### config.mk
export PLATFORM = asap7
export DESIGN_NAME = pe_pipe_flat
export DESIGN_NICKNAME = d
export VERILOG_FILES = /design/src/rtl/pe_pipe_if.sv /design/src/rtl/pe_pipe.sv /design/src/flat_wrapper.sv
export SDC_FILE = /design/constraint.sdc
export NUM_CORES = 2
export LEC_CHECK = 0
export ABC_AREA = 1
export BUFFER_PORTS_ARGS = -buffer_cell BUFx2_ASAP7_75t_R
export CAP_MARGIN = 0
export CORE_UTILIZATION = 35
export CORNER = WC
export CTS_BUF_LIST = BUFx2_ASAP7_75t_R BUFx4_ASAP7_75t_R BUFx8_ASAP7_75t_R
export CTS_CLUSTER_SIZE = 28
export DETAILED_ROUTE_END_ITERATION = 10
export PLACE_DENSITY = 0.53
export SLEW_MARGIN = 20
export SYNTH_ARGS = -nofsm -noshare
export SYNTH_HDL_FRONTEND = slang
export SYNTH_SLANG_ARGS = --single-unit
### constraint.sdc
# times in ps, capacitances in fF
create_clock -name clk -period 2890 [get_ports clk]
set_input_delay 433.5 -clock clk [delete_from_list [all_inputs] [get_ports clk]]
set_output_delay 433.5 -clock clk [all_outputs]
set_load 1 [all_outputs]
### src/rtl/pe_pipe_if.sv
// pe_pipe_if: operand/result handshake bundle for one pe_pipe lane.
//   master : upstream/writeback side (drives operands and out_ready)
//   slave  : the processing element
// Signals: in_valid/in_ready + a, b, op (operand transfer);
//          out_valid/out_ready + c, ovf (result transfer).
interface pe_pipe_if #(
  parameter int DATA_WIDTH = 32,
  parameter int OP_W       = 3
);
  logic                  in_valid;
  logic                  in_ready;
  logic [DATA_WIDTH-1:0] a;
  logic [DATA_WIDTH-1:0] b;
  logic [OP_W-1:0]       op;
  logic                  out_valid;
  logic                  out_ready;
  logic [DATA_WIDTH-1:0] c;
  logic                  ovf;

  modport master (
    output in_valid, a, b, op, out_ready,
    input  in_ready, out_valid, c, ovf
  );

  modport slave (
    input  in_valid, a, b, op, out_ready,
    output in_ready, out_valid, c, ovf
  );
endinterface

### src/rtl/pe_pipe.sv
// pe_pipe: two-stage pipelined SIMD lane ALU with per-lane accumulator.
//   clk   : clock, rising edge
//   rst_n : synchronous active-low reset (drops in-flight ops, clears acc)
//   bus   : pe_pipe_if.slave -- operands a/b/op in, result c/ovf out,
//           valid/ready on both sides
// Ops: PASS ADD SUB MUL MAC MIN MAX CLR. S1 registers operands and the full
// signed product; S2 forms the full-precision result, narrows it and
// updates the accumulator (MAC/CLR only).
// Build option: define PE_SAT_EN to clamp overflowing ADD/SUB/MUL/MAC
// results; otherwise they wrap. ovf is the same in both builds.
module pe_pipe #(
  parameter int DATA_WIDTH = 32,
  parameter int OP_W       = 3
) (
  input  logic        clk,
  input  logic        rst_n,
  pe_pipe_if.slave    bus
);

  localparam int DW     = DATA_WIDTH;
  localparam int PW     = 2 * DW;      // full product width
  localparam int FW     = 2 * DW + 1;  // full-precision result width
  localparam int STAGES = 2;

  localparam logic [OP_W-1:0] OP_PASS = OP_W'(0);
  localparam logic [OP_W-1:0] OP_ADD  = OP_W'(1);
  localparam logic [OP_W-1:0] OP_SUB  = OP_W'(2);
  localparam logic [OP_W-1:0] OP_MUL  = OP_W'(3);
  localparam logic [OP_W-1:0] OP_MAC  = OP_W'(4);
  localparam logic [OP_W-1:0] OP_MIN  = OP_W'(5);
  localparam logic [OP_W-1:0] OP_MAX  = OP_W'(6);
  localparam logic [OP_W-1:0] OP_CLR  = OP_W'(7);

`ifdef PE_SAT_EN
  localparam logic [DW-1:0] SAT_MAX = {1'b0, {(DW-1){1'b1}}};
  localparam logic [DW-1:0] SAT_MIN = {1'b1, {(DW-1){1'b0}}};
`endif

  typedef struct packed {
    logic [OP_W-1:0] op;
    logic [DW-1:0]   a;
    logic [DW-1:0]   b;
    logic [PW-1:0]   prod;
  } s1_t;

  // vld_pipe[1] = S1 occupied, vld_pipe[2] = S2 occupied
  logic [STAGES:1] vld_pipe;
  logic            s1_adv;
  logic            in_xfer;

  s1_t             s1_q;
  s1_t             s1_d;
  logic [DW-1:0]   acc_q;
  logic [DW-1:0]   c_q;
  logic            ovf_q;

  // ---------------- handshake ----------------
  // S1 may move into S2 when S2 is empty or is being drained this cycle;
  // this is the only out_ready -> in_ready combinational path.
  assign s1_adv        = vld_pipe[1] && (!vld_pipe[2] || bus.out_ready);
  assign bus.in_ready  = !vld_pipe[1] || s1_adv;
  assign in_xfer       = bus.in_valid && bus.in_ready;
  assign bus.out_valid = vld_pipe[2];
  assign bus.c         = c_q;
  assign bus.ovf       = ovf_q;

  // ---------------- stage 1 ----------------
  logic signed [PW-1:0] a_x;
  logic signed [PW-1:0] b_x;

  assign a_x = PW'($signed(bus.a));
  assign b_x = PW'($signed(bus.b));

  always_comb begin
    s1_d      = '0;
    s1_d.op   = bus.op;
    s1_d.a    = bus.a;
    s1_d.b    = bus.b;
    s1_d.prod = a_x * b_x;   // low PW bits of sign-extended operands = exact product
  end

  // ---------------- stage 2 ----------------
  logic signed [FW-1:0] a_f;
  logic signed [FW-1:0] b_f;
  logic signed [FW-1:0] p_f;
  logic signed [FW-1:0] acc_f;
  logic signed [FW-1:0] full;
  logic                 can_ovf;
  logic [DW+1:0]        hi;
  logic                 rng_ovf;
  logic [DW-1:0]        res;
  logic                 ovf_d;

  assign a_f   = FW'($signed(s1_q.a));
  assign b_f   = FW'($signed(s1_q.b));
  assign p_f   = FW'($signed(s1_q.prod));
  assign acc_f = FW'($signed(acc_q));

  // Every op is evaluated at FW bits; ADD/SUB only need DW+1 but the wider
  // sum is numerically identical and keeps a single range check.
  always_comb begin
    full    = '0;
    can_ovf = 1'b0;
    case (s1_q.op)
      OP_PASS: full = b_f;
      OP_ADD:  begin full = a_f + b_f;   can_ovf = 1'b1; end
      OP_SUB:  begin full = a_f - b_f;   can_ovf = 1'b1; end
      OP_MUL:  begin full = p_f;         can_ovf = 1'b1; end
      OP_MAC:  begin full = acc_f + p_f; can_ovf = 1'b1; end
      OP_MIN:  full = (a_f < b_f) ? a_f : b_f;
      OP_MAX:  full = (a_f > b_f) ? a_f : b_f;
      default: full = '0;              // CLR
    endcase
  end

  // In range iff every bit from the sign bit of the narrow result upward
  // agrees with it.
  assign hi      = full[FW-1:DW-1];
  assign rng_ovf = !((&hi) || !(|hi));
  assign ovf_d   = can_ovf && rng_ovf;

`ifdef PE_SAT_EN
  assign res = ovf_d ? (full[FW-1] ? SAT_MIN : SAT_MAX) : full[DW-1:0];
`else
  assign res = full[DW-1:0];
`endif

  // ---------------- state ----------------
  always_ff @(posedge clk) begin
    if (!rst_n) begin
      vld_pipe <= '0;
      s1_q     <= '0;
      acc_q    <= '0;
      c_q      <= '0;
      ovf_q    <= 1'b0;
    end else begin
      if (in_xfer)     vld_pipe[1] <= 1'b1;
      else if (s1_adv) vld_pipe[1] <= 1'b0;

      if (s1_adv)             vld_pipe[2] <= 1'b1;
      else if (bus.out_ready) vld_pipe[2] <= 1'b0;

      if (in_xfer) s1_q <= s1_d;

      // S2 (and acc) only move when S1 advances, so a stall freezes c/ovf/acc
      if (s1_adv) begin
        c_q   <= res;
        ovf_q <= ovf_d;
        if (s1_q.op == OP_MAC || s1_q.op == OP_CLR) acc_q <= res;
      end
    end
  end

endmodule
### src/flat_wrapper.sv
// flat-port wrapper written by rule: the top's interface ports become plain ports
module pe_pipe_flat 
#(
  parameter int DATA_WIDTH = 32,
  parameter int OP_W       = 3
)
  (clk, rst_n, bus_in_valid, bus_a, bus_b, bus_op, bus_out_ready, bus_in_ready, bus_out_valid, bus_c, bus_ovf);
  pe_pipe_if #(.DATA_WIDTH(DATA_WIDTH), .OP_W(OP_W)) bus_i ();
  input  logic clk;
  input  logic rst_n;
  input wire logic [$bits(bus_i.in_valid)-1:0] bus_in_valid;
  input wire logic [$bits(bus_i.a)-1:0] bus_a;
  input wire logic [$bits(bus_i.b)-1:0] bus_b;
  input wire logic [$bits(bus_i.op)-1:0] bus_op;
  input wire logic [$bits(bus_i.out_ready)-1:0] bus_out_ready;
  output wire logic [$bits(bus_i.in_ready)-1:0] bus_in_ready;
  output wire logic [$bits(bus_i.out_valid)-1:0] bus_out_valid;
  output wire logic [$bits(bus_i.c)-1:0] bus_c;
  output wire logic [$bits(bus_i.ovf)-1:0] bus_ovf;
  assign bus_i.in_valid = bus_in_valid;
  assign bus_i.a = bus_a;
  assign bus_i.b = bus_b;
  assign bus_i.op = bus_op;
  assign bus_i.out_ready = bus_out_ready;
  assign bus_in_ready = bus_i.in_ready;
  assign bus_out_valid = bus_i.out_valid;
  assign bus_c = bus_i.c;
  assign bus_ovf = bus_i.ovf;
  pe_pipe #(.DATA_WIDTH(DATA_WIDTH), .OP_W(OP_W)) u_core (.clk(clk), .rst_n(rst_n), .bus(bus_i));
endmodule
==> out/qor.yml <==
diodes: 0
yosys.area.top_type: "FAx1"
rsz0062_at_grt: "false"
syn-cell-area_um2: 774.2
worst_pin_slew_ps: 253.8
r2r_slack_ps: 1381
io_pins: 106
holdPathStages: 2
drt_iter0_markers: 1182
synth_flop_cell: "DFFHQNx1"
critPathLaunchType: "input pin"
yosys_warnings: 1
synth.area.top_cells: "FAx1 27%, AND2x2 14%, INVx1 13%"
setup.worst_path.end_class: "flip-flop"
max-slew-margin-rel_pct: 20.68
tritoncts: "built"
drc: 0
grt_pass1_vias: 52460
fmax_mhz: 500.6
min_period_over_period_pct: 69.12
cts_hold_buf: 0
yosys.area.top_type_share_pct: 27.37
cts_setup_buffers: 0
critical_path_arrival_ps: 2077
grtUsagem2_pct: 24.35
use_m4_pct: 2.544
drv_cap: 0
synth.avg_cell_area_um2: 0.1027
worst_r2r_startpoint: "u_core.a_f[0]"
grt_pass1_wl_um: 29660
setup.worst_path.class: "input pin to flip-flop"
fin_tns_setup_ps: 0
die_x_um: 49.03
report.final.slew_viol_count: 0
synthDistinctLibCells: 43
design_area_um2: 783.7
drt_wl_total_um: 19200
grt_overflow: 0
ctsResizeCount: 0
die_h_um: 49.03
grt_max_degree: 78
vias: 54960
fin_worst_skew_ps: 8.558
gp_congestion: 0.6120
dr.pass1.iters: 4
ant_nets: 0
placed_area_um2: 775.1
final-hold-violation-count: 0
clock_latency_ps: 105
hp-class: "flip-flop to flip-flop"
layout-drive-gt1-share_pct: 30.80
setup_viol: 0
dieArea_um2: 2404
period_needed_ps: 1998
postSynthNetCount: 8649
grt_util_all_layers_pct: 9.674
rows: 173
start_util_pct: 35.28
fin_cells: 7858
core_area_um2: 2194
rr_endpoint: "u_core.bus.ovf"
n_fill_cell: 11320
crit_required_ps: 2969
nets: 8522
r2r_cells: 36
io_buffers: 105
status: "completed"
grt-busiest-layer: "M2"
ys_seq_area_share_pct: 7.458
syn_inst: 7540
hold_start: "u_core.bus.c[3]"
cp_max_fo: 22
dpl.cell_count: 7809
clkTransAtPathRegs_ps: 30
cts-root-buf: "BUFx8"
via_per_inst: 6.994
cts_buffer_depth: 2
h-tree-depth: 4
synth_seq_cells: 198
globalRoutem3Util_pct: 19.05
dp_hpwl_um: 16390
wl_per_cell_um: 2.443
syn2layout_area_growth_pct: 1.228
postSynth.asyncResetShare_pct: 0
min_to: "u_core.bus.c[3]"
cts_sinks: 198
cts_buffers: 17
[cell usage after synthesis, types with 18 or more instances]
master / n
AND2x2: 1244
AND3x1: 69
AO21x1: 538
AO221x1: 34
AO32x1: 28
AOI21x1: 241
BUFx2: 349
DFFHQNx1: 198
FAx1: 1038
INVx1: 2221
MAJx2: 21
NAND2x1: 214
NOR2x1: 348
OA211x2: 28
OA21x2: 274
OAI21x1: 122
OR2x2: 20
OR3x1: 18
XNOR2x2: 69
XOR2x2: 360
[layout by cell type, fill, tap and decap left out, types with 122 or more instances in the layout]
| cell | instances |
|---|---|
| OA21x2 | 274 |
| INVx1 | 2214 |
| AO21x1 | 537 |
| NAND2x1 | 214 |
| XOR2x2 | 360 |
| AND2x2 | 1244 |
| BUFx2 | 185 |
| FAx1 | 1038 |
| AOI21x1 | 241 |
| DFFHQNx1 | 197 |
| OAI21x1 | 122 |
| NOR2x1 | 348 |
[sequential cells by signal, indices dropped and copies added (netlist names)]
register         flops
u_core.p_f          64
u_core.a_f          32
u_core.s1_q          3
u_core.b_f          32
u_core.acc_q        32
u_core.bus.ovf       1
u_core.vld_pipe      2
u_core.bus.c        32
[routing by layer]
layer  vias up  wire (um)
M7           -          0
M6           0          0
M5           2        282
M4         161       1972
M3        2961       9199
M2       32440       7742
M1       19400          -
[how the worst max path moves through the flow]
| stage | start | end | slack (ps) | depth (start not counted) |
|---|---|---|---|---|
| 2_1_floorplan | bus_a[31] | u_core.p_f[63] | 713 | 31 |
| 3_3_place_gp | bus_b[6] | u_core.p_f[63] | 781 | 30 |
| 3_5_place_dp | bus_b[6] | u_core.p_f[62] | 784 | 26 |
| 4_1_cts | bus_b[6] | u_core.p_f[62] | 905 | 26 |
| 5_1_grt | bus_b[6] | u_core.p_f[63] | 838 | 30 |
| 6_report | bus_b[6] | u_core.p_f[62] | 892 | 26 |
[per-stage QoR]
| stage | hold slack, ps | util [%] | setup WS [ps] |
|---|---|---|---|
| final | 98.55 | 35.71 | 892.5 |
| after floorplan | 92.18 | - | 713.2 |
| after global placement | 97.99 | 35.31 | 781.5 |
| after detailed placement | 98.33 | 35.32 | 783.9 |
| after CTS | 99.11 | 35.56 | 905.4 |
| after global routing | 101.2 | 35.71 | 837.5 |
[kinds of logic (layout without fill, tap and decap cells)]
logic type / Yosys count / after routing / synth area share, %
buf+inv: 2586 / 2471 / 15.99
simple gates: 1973 / 1973 / 22.65
compound gates: 1290 / 1290 / 17.17
fa+ha+maj: 1059 / 1059 / 27.72
xor+xnor: 434 / 434 / 9.000
flops: 198 / 198 / 7.458
[critical path, stage by stage]
cell     delay, ps
BUFx2           48
BUFx2           95
AND2x2          62
XOR2x2          47
NOR2x1          16
AO21x1          62
INVx1           38
FAx1           124
BUFx2           56
OR3x1           57
AND2x2          38
XOR2x2          49
INVx2          103
FAx1           117
INVx1           32
FAx1           108
FAx1           131
FAx1           138
XOR2x2          84
AND2x2          34
AND2x2          31
AND2x2          30
AO221x1         40
AOI21x1         21
OR2x2           40
AOI21x1         17
[cell type report]
class	count	area (um^2)	area share (%)
inverters	2231	97.92	12.49
multi-input cells	4756	592.6	75.62
clock buffers	20	3.193	0.4074
repair buffers	209	17.57	2.242
flip-flops and latches	198	57.75	7.369
well taps	433	12.63	1.611
clock inverters	11	1.997	0.2549
Power is left out: the tool's default activity adds up to more than one toggle a clock period on the data nets, which glitch-free logic cannot reach.
